### config.mk
export PLATFORM = ihp-sg13g2
export DESIGN_NAME = fir_decim_mac_flat
export DESIGN_NICKNAME = d
export VERILOG_FILES = /design/src/rtl/fir_decim_mac_if.sv /design/src/rtl/fir_decim_mac.sv /design/src/flat_wrapper.sv
export SDC_FILE = /design/constraint.sdc
export NUM_CORES = 2
export LEC_CHECK = 0
export ABC_AREA = 1
export CAP_MARGIN = 25
export CORE_MARGIN = 18
export CORE_UTILIZATION = 35
export CTS_CLUSTER_DIAMETER = 80
export CTS_CLUSTER_SIZE = 5
export DETAILED_ROUTE_END_ITERATION = 8
export DONT_BUFFER_PORTS = 1
export PLACE_DENSITY_LB_ADDON = 0.3
export SYNTH_ARGS = -nofsm -noshare
export SYNTH_HDL_FRONTEND = slang
export SYNTH_SLANG_ARGS = --single-unit
### constraint.sdc
create_clock -name sys_clk -period 20.8 [get_ports sys_clk]
set_input_delay 2.08 -clock sys_clk [delete_from_list [all_inputs] [get_ports sys_clk]]
set_output_delay 2.08 -clock sys_clk [all_outputs]
set_load 0.005 [all_outputs]
### src/rtl/fir_decim_mac_if.sv
// Sample, coefficient and output bus of the decimating FIR MAC.
// The master side feeds samples and coefficients, the slave side is the filter.
interface fir_decim_mac_if #(
    parameter int DATA_W = 16,
    parameter int COEF_W = 16,
    parameter int TAPS   = 32,
    parameter int OUT_W  = 16
);
    localparam int ADDR_W = $clog2(TAPS);

    logic                     clear;
    logic                     coef_we;
    logic [ADDR_W-1:0]        coef_addr;
    logic signed [COEF_W-1:0] coef_wdata;
    logic                     in_valid;
    logic                     in_ready;
    logic signed [DATA_W-1:0] in_data;
    logic                     out_valid;
    logic signed [OUT_W-1:0]  out_data;
    logic                     busy;

    modport master (
        output clear, coef_we, coef_addr, coef_wdata, in_valid, in_data,
        input  in_ready, out_valid, out_data, busy
    );

    modport slave (
        input  clear, coef_we, coef_addr, coef_wdata, in_valid, in_data,
        output in_ready, out_valid, out_data, busy
    );
endinterface

### src/rtl/fir_decim_mac.sv
// Time-multiplexed FIR low-pass with integer decimation.
// One multiplier walks the circular sample history once per decimated output,
// then the accumulator is rounded half-up, shifted and saturated.
module fir_decim_mac #(
    parameter int DATA_W = 16,
    parameter int COEF_W = 16,
    parameter int TAPS   = 32,
    parameter int DECIM  = 1,
    parameter int SHIFT  = 15,
    parameter int OUT_W  = 16
) (
    input  logic             sys_clk,
    input  logic             sys_rst,
    fir_decim_mac_if.slave   bus
);
    localparam int ADDR_W = $clog2(TAPS);
    localparam int DEC_W  = (DECIM > 1) ? $clog2(DECIM) : 1;
    localparam int PROD_W = DATA_W + COEF_W;
    localparam int ACC_W  = PROD_W + ADDR_W;
    localparam int SAT_W  = (ACC_W + 1 > OUT_W) ? ACC_W + 2 : OUT_W + 1;

    localparam logic signed [SAT_W-1:0] RND =
        (SHIFT == 0) ? '0 : (SAT_W'(1) <<< ((SHIFT == 0) ? 0 : SHIFT - 1));
    localparam logic signed [SAT_W-1:0] OUT_MAX =
        {{(SAT_W-OUT_W+1){1'b0}}, {(OUT_W-1){1'b1}}};
    localparam logic signed [SAT_W-1:0] OUT_MIN =
        {{(SAT_W-OUT_W+1){1'b1}}, {(OUT_W-1){1'b0}}};

    typedef enum logic [1:0] {IDLE, MAC, DONE} state_t;

    state_t                   state;
    state_t                   state_next;
    logic signed [COEF_W-1:0] coef [TAPS];
    logic signed [DATA_W-1:0] hist [TAPS];
    logic [ADDR_W-1:0]        wr_ptr;
    logic [ADDR_W-1:0]        rd_ptr;
    logic [ADDR_W-1:0]        k;
    logic [DEC_W-1:0]         dec_cnt;
    logic signed [ACC_W-1:0]  acc;
    logic signed [ACC_W-1:0]  acc_sum;
    logic signed [PROD_W-1:0] product;
    logic signed [SAT_W-1:0]  rounded;
    logic signed [SAT_W-1:0]  shifted;
    logic signed [OUT_W-1:0]  sat_out;
    logic                     accept;
    logic                     trigger;
    logic                     last_tap;
    logic                     coef_in_range;

    assign accept        = (state == IDLE) && bus.in_valid && !bus.clear;
    assign trigger       = accept && (dec_cnt == DEC_W'(DECIM - 1));
    assign last_tap      = (k == ADDR_W'(TAPS - 1));
    assign coef_in_range = ({1'b0, bus.coef_addr} < (ADDR_W + 1)'(TAPS));

    assign bus.in_ready  = (state == IDLE);
    assign bus.busy      = (state == MAC);
    assign bus.out_valid = (state == DONE);

    // State register; reset drops any run in flight.
    always_ff @(posedge sys_clk or posedge sys_rst) begin
        if (sys_rst) state <= IDLE;
        else         state <= state_next;
    end

    // Next-state: one MAC pass of TAPS cycles per decimated sample, clear wins.
    always_comb begin
        state_next = state;
        case (state)
            IDLE:    if (trigger)  state_next = MAC;
            MAC:     if (last_tap) state_next = DONE;
            DONE:    state_next = IDLE;
            default: state_next = IDLE;
        endcase
        if (bus.clear) state_next = IDLE;
    end

    // Product, accumulate and the round/shift/saturate of the completed sum.
    always_comb begin
        product = coef[k] * hist[rd_ptr];
        acc_sum = acc + ACC_W'(product);
        rounded = SAT_W'(acc_sum) + RND;
        shifted = rounded >>> SHIFT;
        if (shifted > OUT_MAX)      sat_out = OUT_MAX[OUT_W-1:0];
        else if (shifted < OUT_MIN) sat_out = OUT_MIN[OUT_W-1:0];
        else                        sat_out = shifted[OUT_W-1:0];
    end

    // History, coefficients, pointers and accumulator; rd_ptr walks backwards
    // from the newest sample so tap k always meets x(n-k).
    always_ff @(posedge sys_clk or posedge sys_rst) begin
        if (sys_rst) begin
            wr_ptr       <= '0;
            rd_ptr       <= '0;
            k            <= '0;
            dec_cnt      <= '0;
            acc          <= '0;
            bus.out_data <= '0;
            for (int i = 0; i < TAPS; i++) begin
                hist[i] <= '0;
                coef[i] <= '0;
            end
        end else if (bus.clear) begin
            wr_ptr  <= '0;
            rd_ptr  <= '0;
            k       <= '0;
            dec_cnt <= '0;
            acc     <= '0;
            for (int i = 0; i < TAPS; i++) hist[i] <= '0;
        end else begin
            if (state == IDLE && bus.coef_we && coef_in_range)
                coef[bus.coef_addr] <= bus.coef_wdata;
            if (accept) begin
                hist[wr_ptr] <= bus.in_data;
                wr_ptr <= (wr_ptr == ADDR_W'(TAPS - 1)) ? '0 : wr_ptr + ADDR_W'(1);
                if (trigger) begin
                    dec_cnt <= '0;
                    acc     <= '0;
                    k       <= '0;
                    rd_ptr  <= wr_ptr;
                end else begin
                    dec_cnt <= dec_cnt + DEC_W'(1);
                end
            end
            if (state == MAC) begin
                acc    <= acc_sum;
                k      <= last_tap ? '0 : k + ADDR_W'(1);
                rd_ptr <= (rd_ptr == '0) ? ADDR_W'(TAPS - 1) : rd_ptr - ADDR_W'(1);
                if (last_tap) bus.out_data <= sat_out;
            end
        end
    end
endmodule

### src/flat_wrapper.sv
// flat-port wrapper written by rule: the top's interface ports become plain ports
module fir_decim_mac_flat 
#(
    parameter int DATA_W = 16,
    parameter int COEF_W = 16,
    parameter int TAPS   = 32,
    parameter int DECIM  = 1,
    parameter int SHIFT  = 15,
    parameter int OUT_W  = 16
)
  (sys_clk, sys_rst, bus_clear, bus_coef_we, bus_coef_addr, bus_coef_wdata, bus_in_valid, bus_in_data, bus_in_ready, bus_out_valid, bus_out_data, bus_busy);
  fir_decim_mac_if #(.DATA_W(DATA_W), .COEF_W(COEF_W), .TAPS(TAPS), .OUT_W(OUT_W)) bus_i ();
  input  logic sys_clk;
  input  logic sys_rst;
  input wire logic [$bits(bus_i.clear)-1:0] bus_clear;
  input wire logic [$bits(bus_i.coef_we)-1:0] bus_coef_we;
  input wire logic [$bits(bus_i.coef_addr)-1:0] bus_coef_addr;
  input wire logic [$bits(bus_i.coef_wdata)-1:0] bus_coef_wdata;
  input wire logic [$bits(bus_i.in_valid)-1:0] bus_in_valid;
  input wire logic [$bits(bus_i.in_data)-1:0] bus_in_data;
  output wire logic [$bits(bus_i.in_ready)-1:0] bus_in_ready;
  output wire logic [$bits(bus_i.out_valid)-1:0] bus_out_valid;
  output wire logic [$bits(bus_i.out_data)-1:0] bus_out_data;
  output wire logic [$bits(bus_i.busy)-1:0] bus_busy;
  assign bus_i.clear = bus_clear;
  assign bus_i.coef_we = bus_coef_we;
  assign bus_i.coef_addr = bus_coef_addr;
  assign bus_i.coef_wdata = bus_coef_wdata;
  assign bus_i.in_valid = bus_in_valid;
  assign bus_i.in_data = bus_in_data;
  assign bus_in_ready = bus_i.in_ready;
  assign bus_out_valid = bus_i.out_valid;
  assign bus_out_data = bus_i.out_data;
  assign bus_busy = bus_i.busy;
  fir_decim_mac #(.DATA_W(DATA_W), .COEF_W(COEF_W), .TAPS(TAPS), .DECIM(DECIM), .SHIFT(SHIFT), .OUT_W(OUT_W)) u_core (.sys_clk(sys_clk), .sys_rst(sys_rst), .bus(bus_i));
endmodule
# --- Word-level counts from Yosys, hierarchy flattened ---
# Index checks and enable logic that the tools add are counted.
word_totals:
  regBits: 1095
  elab_cells: 154
  inputBits: 42
  output_inout_bits: 19
op_classes:
  n_eq_ne: 6
  add_sub_neg: 6
  bitwise: 6
  mul: 1
  reduce_logical: 16
  muxes: 40
  order_cmp: 8
op_table:
  columns: ["cell", "n"]
  rows:
  - ["$bwmux W512", 2]
  - ["$mux W512", 2]
  - ["$bmux W16 S5", 2]
  - ["$demux W16 S5", 2]
  - ["$mux W37", 4]
  - ["$mux W16", 8]
  - ["$mux W5", 13]
  - ["$add A37 B16 Y38 const B", 1]
  - ["$add A37 B32 Y37", 1]
  - ["$mul A16 B16 Y32", 1]
  - ["$ge A6 B6 Y1 const B", 4]
  - ["$not A5 Y6", 4]
  - ["$gt A23 B16 Y1 const B", 1]
  - ["$lt A23 B16 Y1 const B", 1]
  - ["$lt A6 B1 Y1 const B", 2]
  - ["$add A5 B1 Y5 const B", 2]
  - ["$eq A5 B5 Y1 const B", 2]
  - ["$logic_and A1 B1 Y1", 6]
  - ["$mux W2", 3]
  - ["$ne A3 B2 Y1 const B", 2]
  - ["$reduce_and A2 Y1", 3]
  - ["$reduce_bool A3 Y1", 2]
  - ["$logic_not A5 Y1", 1]
  - ["$sub A5 B1 Y5 const B", 1]
  - ["10 further kinds", 13]

# --- Depth between registers and ports, before layout ---
logic_depth:
  depth_word: 10
  depth_mapped: 70
  depth_no_buf: 65

# --- Worst setup path after synthesis ---
# No wires, ideal clock.
synth_timing:
  kind: "register to register"
  start: "register u_core.k[1]"
  end: "register u_core.bus.out_data[0] (netlist name)"
  stages_incl_launch_ff: 59
  arrival_time_ns: 4.861
  period_less_slack_ns: 4.983
  t_required_ns: 20.678
  setup_time_ns: 0.122
  n_path_buf: 15
  setup_slack_ns: 15.817
  path_cell_list: "dfrbpq_1 buf_16 nand2_2 buf_8 inv_8 buf_16 buf_16 buf_16 buf_16 buf_16 buf_16 buf_8 nand2_1 nand3_1 nand3_1 nand3_1 nor2b_2 buf_8 [... 23 more ...] nand3_1 buf_4 nor3_2 nand3_1 nor2_2 nand3_1 buf_4 nor3_2 nand3_1 nor3_2 nand3_1 nor2_2 nor2b_2 nand2_2 buf_8 buf_16 nand2_2 a21oi_2"
synth_via:
  elab_chain_len: 10
  word_cells_on_any_way: 13
  cone_classes: "2 x add/sub; 1 x mul; 2 x order compare; 1 x eq/ne; 5 x mux; 1 x bitwise; 1 x reduce/logical"
synth_lines:
  columns: ["item", "line", "rtl"]
  rows:
  - ["start, declared", "fir_decim_mac.sv:37", "logic [ADDR_W-1:0] k;"]
  - ["start signal, assigned", "fir_decim_mac.sv:126", "k <= last_tap ? '0 : k + ADDR_W'(1);"]
  - ["$not A5 Y6 (implied by the code)", "fir_decim_mac.sv:79", "product = coef[k] * hist[rd_ptr];"]
  - ["$bmux W16 S5", "fir_decim_mac.sv:79", null]
  - ["$mux W16 (implied by the code) (2 in series)", "fir_decim_mac.sv:79", null]
  - ["$mul A16 B16 Y32", "fir_decim_mac.sv:79", null]
  - ["$add A37 B32 Y37", "fir_decim_mac.sv:80", "acc_sum = acc + ACC_W'(product);"]
  - ["$add A37 B16 Y38", "fir_decim_mac.sv:81", "rounded = SAT_W'(acc_sum) + RND;"]
  - ["$lt A23 B16 Y1", "fir_decim_mac.sv:84", "else if (shifted < OUT_MIN) sat_out = OUT_MIN[OUT_W-1:0];"]
  - ["$mux W16", "fir_decim_mac.sv:84", null]
  - ["$mux W16", "fir_decim_mac.sv:83", "if (shifted > OUT_MAX) sat_out = OUT_MAX[OUT_W-1:0];"]
# Several ways; a longest one is shown, not always the timed one. The select of a mux whose other input is x is not followed.
# A chain may end at the register's enable or synchronous reset.

# --- Final worst setup path ---
layout_timing:
  start: "register u_core.rd_ptr[2]"
  end: "register u_core.bus.out_data[1] (netlist name)"
layout_via:
  elab_chain_len: 10
  word_cells_on_any_way: 11
  cone_classes: "2 x add/sub; 1 x mul; 2 x order compare; 5 x mux; 1 x bitwise"
layout_lines:
  columns: ["item", "line", "rtl"]
  rows:
  - ["start, declared", "fir_decim_mac.sv:36", "logic [ADDR_W-1:0] rd_ptr;"]
  - ["start signal, assigned", "fir_decim_mac.sv:119", "rd_ptr <= wr_ptr;"]
  - ["start signal, assigned", "fir_decim_mac.sv:127", "rd_ptr <= (rd_ptr == '0) ? ADDR_W'(TAPS - 1) : rd_ptr - ADDR_W'(1);"]
  - ["$not A5 Y6 (implied by the code) *", "fir_decim_mac.sv:79", null]
  - ["$bmux W16 S5 *", "fir_decim_mac.sv:79", null]
  - ["$mux W16 (implied by the code) * (2 in series)", "fir_decim_mac.sv:79", null]
  - ["$mul A16 B16 Y32 *", "fir_decim_mac.sv:79", null]
  - ["$add A37 B32 Y37 *", "fir_decim_mac.sv:80", null]
  - ["$add A37 B16 Y38 *", "fir_decim_mac.sv:81", null]
  - ["$lt A23 B16 Y1", "fir_decim_mac.sv:84", null]
  - ["$mux W16", "fir_decim_mac.sv:84", null]
  - ["$mux W16 *", "fir_decim_mac.sv:83", null]
# Mark *: on every way between the ends. The rest lies on a longest branch, timed or not. The select of a mux whose other input is x is not followed.

==> summary by stage <==
Status
The run finished, with violations left. The final reports fail on fanout limit.

STA
Setup repair after global routing left no endpoint under its margin. For the pin with the worst max-slew slack, the measured transition is 0.6548 ns. For this run, the top clock speed supported by timing is 134.1 MHz. Headroom to the max-slew limit came out at 73.89%. The max-fanout violation count came to 1. Setup violations remaining at the end of the flow were counted as 0. Clock skew on the completed layout was measured at 0.05329 ns. The number of max-slew violations in the final report is 0. Once routing completed, OpenROAD measured the worst setup slack at 13.34 ns. For the final routed database, the setup TNS stands at 0 ns. The total count of hold-check failures in the final report is 0. The worst path uses 35.86% of the clock period.

The clock period could shrink to 7.458 ns.

Placed design
The post-placement setup slack is 13.45 ns. Routability-driven placement finished with a final weighted congestion of 0.4841. The half-perimeter wire length after placement is 230700 um. In this run the tool buffered the top-level ports with 0 buffer cells.

Yosys
In the synthesized netlist the dominant register cell turns out to be dfrbpq_1. By count the netlist is led by nand2_1 (2113), o21ai_1 (1278), dfrbpq_1 (1095). The sequential area share after synthesis is 42.57%.

The leading cell type by number of instances after synthesis is nand2_1. For this run, the number of Yosys warnings is 1. The mapped netlist covers 126000 um^2. By area the synthesized netlist is led by dfrbpq_1 (43%), nand2_1 (12%), o21ai_1 (9.2%). The library cell occupying the most area in the post-synthesis netlist is dfrbpq_1.

The count of cell types in the netlist is 35. The synthesized instance count is 8932. Averaged over all synthesized cells, the footprint is 14.11 um^2. The proportion of netlist area held by the largest area contributor is 42.57%. Synthesis inferred 1095 register bits. The net count after synthesis is 8974.

Critical path
The kind of start point of the critical path is a flop. The maximum fanout along the worst path is 8. In this design, the stage delay of the slowest critical-path cell is 0.32 ns.

STA puts the critical path data arrival time at 7.76 ns. The number of cells on the worst reg-to-reg path is 54. The critical path is of the flop to flop type. The critical path's slowest cell is dfrbpq_1. The element type at the critical path end is a flop. The reg-to-reg setup timing slack is 13.34 ns. The start of the worst register-to-register path is u_core.rd_ptr[2]. The data required time of the worst path is 21.10 ns. The worst setup path startpoint is u_core.rd_ptr[2]. The cell that appears most often on the critical path is nand3_1.

Clock tree
Counting along the longest clock path gives a buffer depth of 4. The CTS clock-pin slew for the worst setup and hold paths is 0.02 ns. For this design, the CTS-stage hold fixing added 0 buffers.

The clock sink total is 1095. Once the clock tree was built, the setup fixing pass inserted 0 buffers. The buffer cell driving the clock tree root is buf_16. The H-tree generated during clock tree synthesis spans 5 levels. The later pin in the worst-skew pair is clocked with a latency of 0.47 ns.

Buffers inserted during clock tree synthesis total 271. The CTS tree is built. Once the clock tree was built, the resizer swapped 0 gates to a different size.

Layout
Of the cells placed in the final design, the portion with a size suffix greater than 1 is 5.689%. The filler cells instantiated in the layout total 22800. The number of nets at the end of the flow is 9472. Compared with the post-synthesis result, the final layout area differs by 7.650%. The count of antenna diodes in the layout is 0.

Global route
The first-pass GRT wire length is 445300 um. The via count of the first global-routing pass is 61700. The overall track demand over capacity in global routing is 9.200%. The initial antenna violation count is 0. The total grt overflow is 0. Entering global routing, the biggest net connects 39 pins.

Worst hold path
The number of cells traversed by the worst hold path is 2. The worst min-delay path startpoint is u_core.dec_cnt. The classification of the worst-slack hold path is flop to flop.

Floorplan
Row generation in the floorplan step produced 158 rows. The floorplan die height is 636.0 um. The number of placed I/O pins is 61. The die covers 404500 um^2. The flow inserted 0 tap cells.

The floorplan step defined a core boundary enclosing 358100 um^2. The die is 636.0 um wide. Once the floorplan was initialized, standard cells occupied 35.19% of the core.

Detailed routing
After detailed routing, the number of vias per cell comes to 6.527. The routed length per instance is 31.44 um. Wires add up to 296800 um. The post-detailed-route count of antenna-violating nets is 0.

For this block, the initial DRC count from the detailed router was 3461. The residual DRC count is 0. The via count is 61600. The number of iterations in the first detailed-routing pass is 5.

Flow run
Across the run, the number of max-cap violations was 0.
[registers in the layout, indices dropped and copies added (netlist names), 2 cells and up]
signal / count
u_core.hist: 512
u_core.acc: 37
u_core.bus.out_data: 16
u_core.k: 5
u_core.rd_ptr: 5
u_core.wr_ptr: 5
u_core.coef: 512
u_core.state: 2
[metrics by stage]
stage	instances	instance area, um^2	util, %	hold WS (ns)
finish	9439	135600	37.88	0.2730
CTS	9439	135600	37.88	0.2699
floorplan	8932	126000	-	0.2493
detailed placement	9157	123200	34.40	0.2631
global route	9439	135600	37.88	0.2863
global placement	9157	123200	34.40	0.2639
[worst paths after layout]
kind | to
max | u_core.bus.out_data[1]
min | u_core.dec_cnt
max reg2reg | u_core.bus.out_data[1]
min reg2reg | u_core.dec_cnt
max in group asynchronous | u_core.hist[219]
min in group asynchronous | u_core.coef[397]
[kinds of logic (layout without fill, tap and decap cells)]
kind of cell	Yosys count	in the layout	synth area share, %
multiplexers	14	14	0.2016
buffers and inverters	1225	1732	9.999
XOR/XNOR	587	587	6.762
flip-flops	1095	1095	42.57
AO/OA/AOI/OAI	1884	1884	13.97
AND/OR/NAND/NOR	4127	4127	26.50
[layout by cell type, fill, tap and decap left out, drive strengths merged, types with 22 or more instances in the layout]
master  netlist  layout
inv         510     517
nand3       755     755
nor2        443     443
nand3b       26      26
nand2b      392     392
xor2        297     297
a21o         81      81
a22oi        37      37
a21oi       488     488
nand2      2258    2258
buf         715    1215
nor2b       122     122
and2         90      90
nor3         22      22
o21ai      1278    1278
xnor2       290     290
dfrbpq     1095    1095
[area by class of cell]
cell class	count	area, um^2	share of cell area, %
multi-input combinational	6612	59760	44.06
inverter	510	2945	2.171
timing repair buffer	940	6822	5.029
clock inverter	7	41.73	0.03076
clock buffer	275	12430	9.164
sequential	1095	53640	39.55
[layer usage]
layer	wire (um)	vias to the layer above	track usage (%)
Metal2	145900	29420	21.07
Metal5	45	-	0
Metal1	-	30710	-
Metal4	10170	8	0.2254
Metal3	140700	1469	15.94
[worst max-delay path: cells and delay by family, from the launching register on]
kind | cells | cell delay [ns]
AOI/OAI and AO/OA | 3 | 0.37
xor gates and xnor gates | 1 | 0.14
buffers and inverters | 12 | 1.95
DFF | 1 | 0.32
and+or+nand+nor | 38 | 4.49
Power is not shown: default switching activity piles up to over one toggle a cycle in this logic, so the estimate is an artifact.
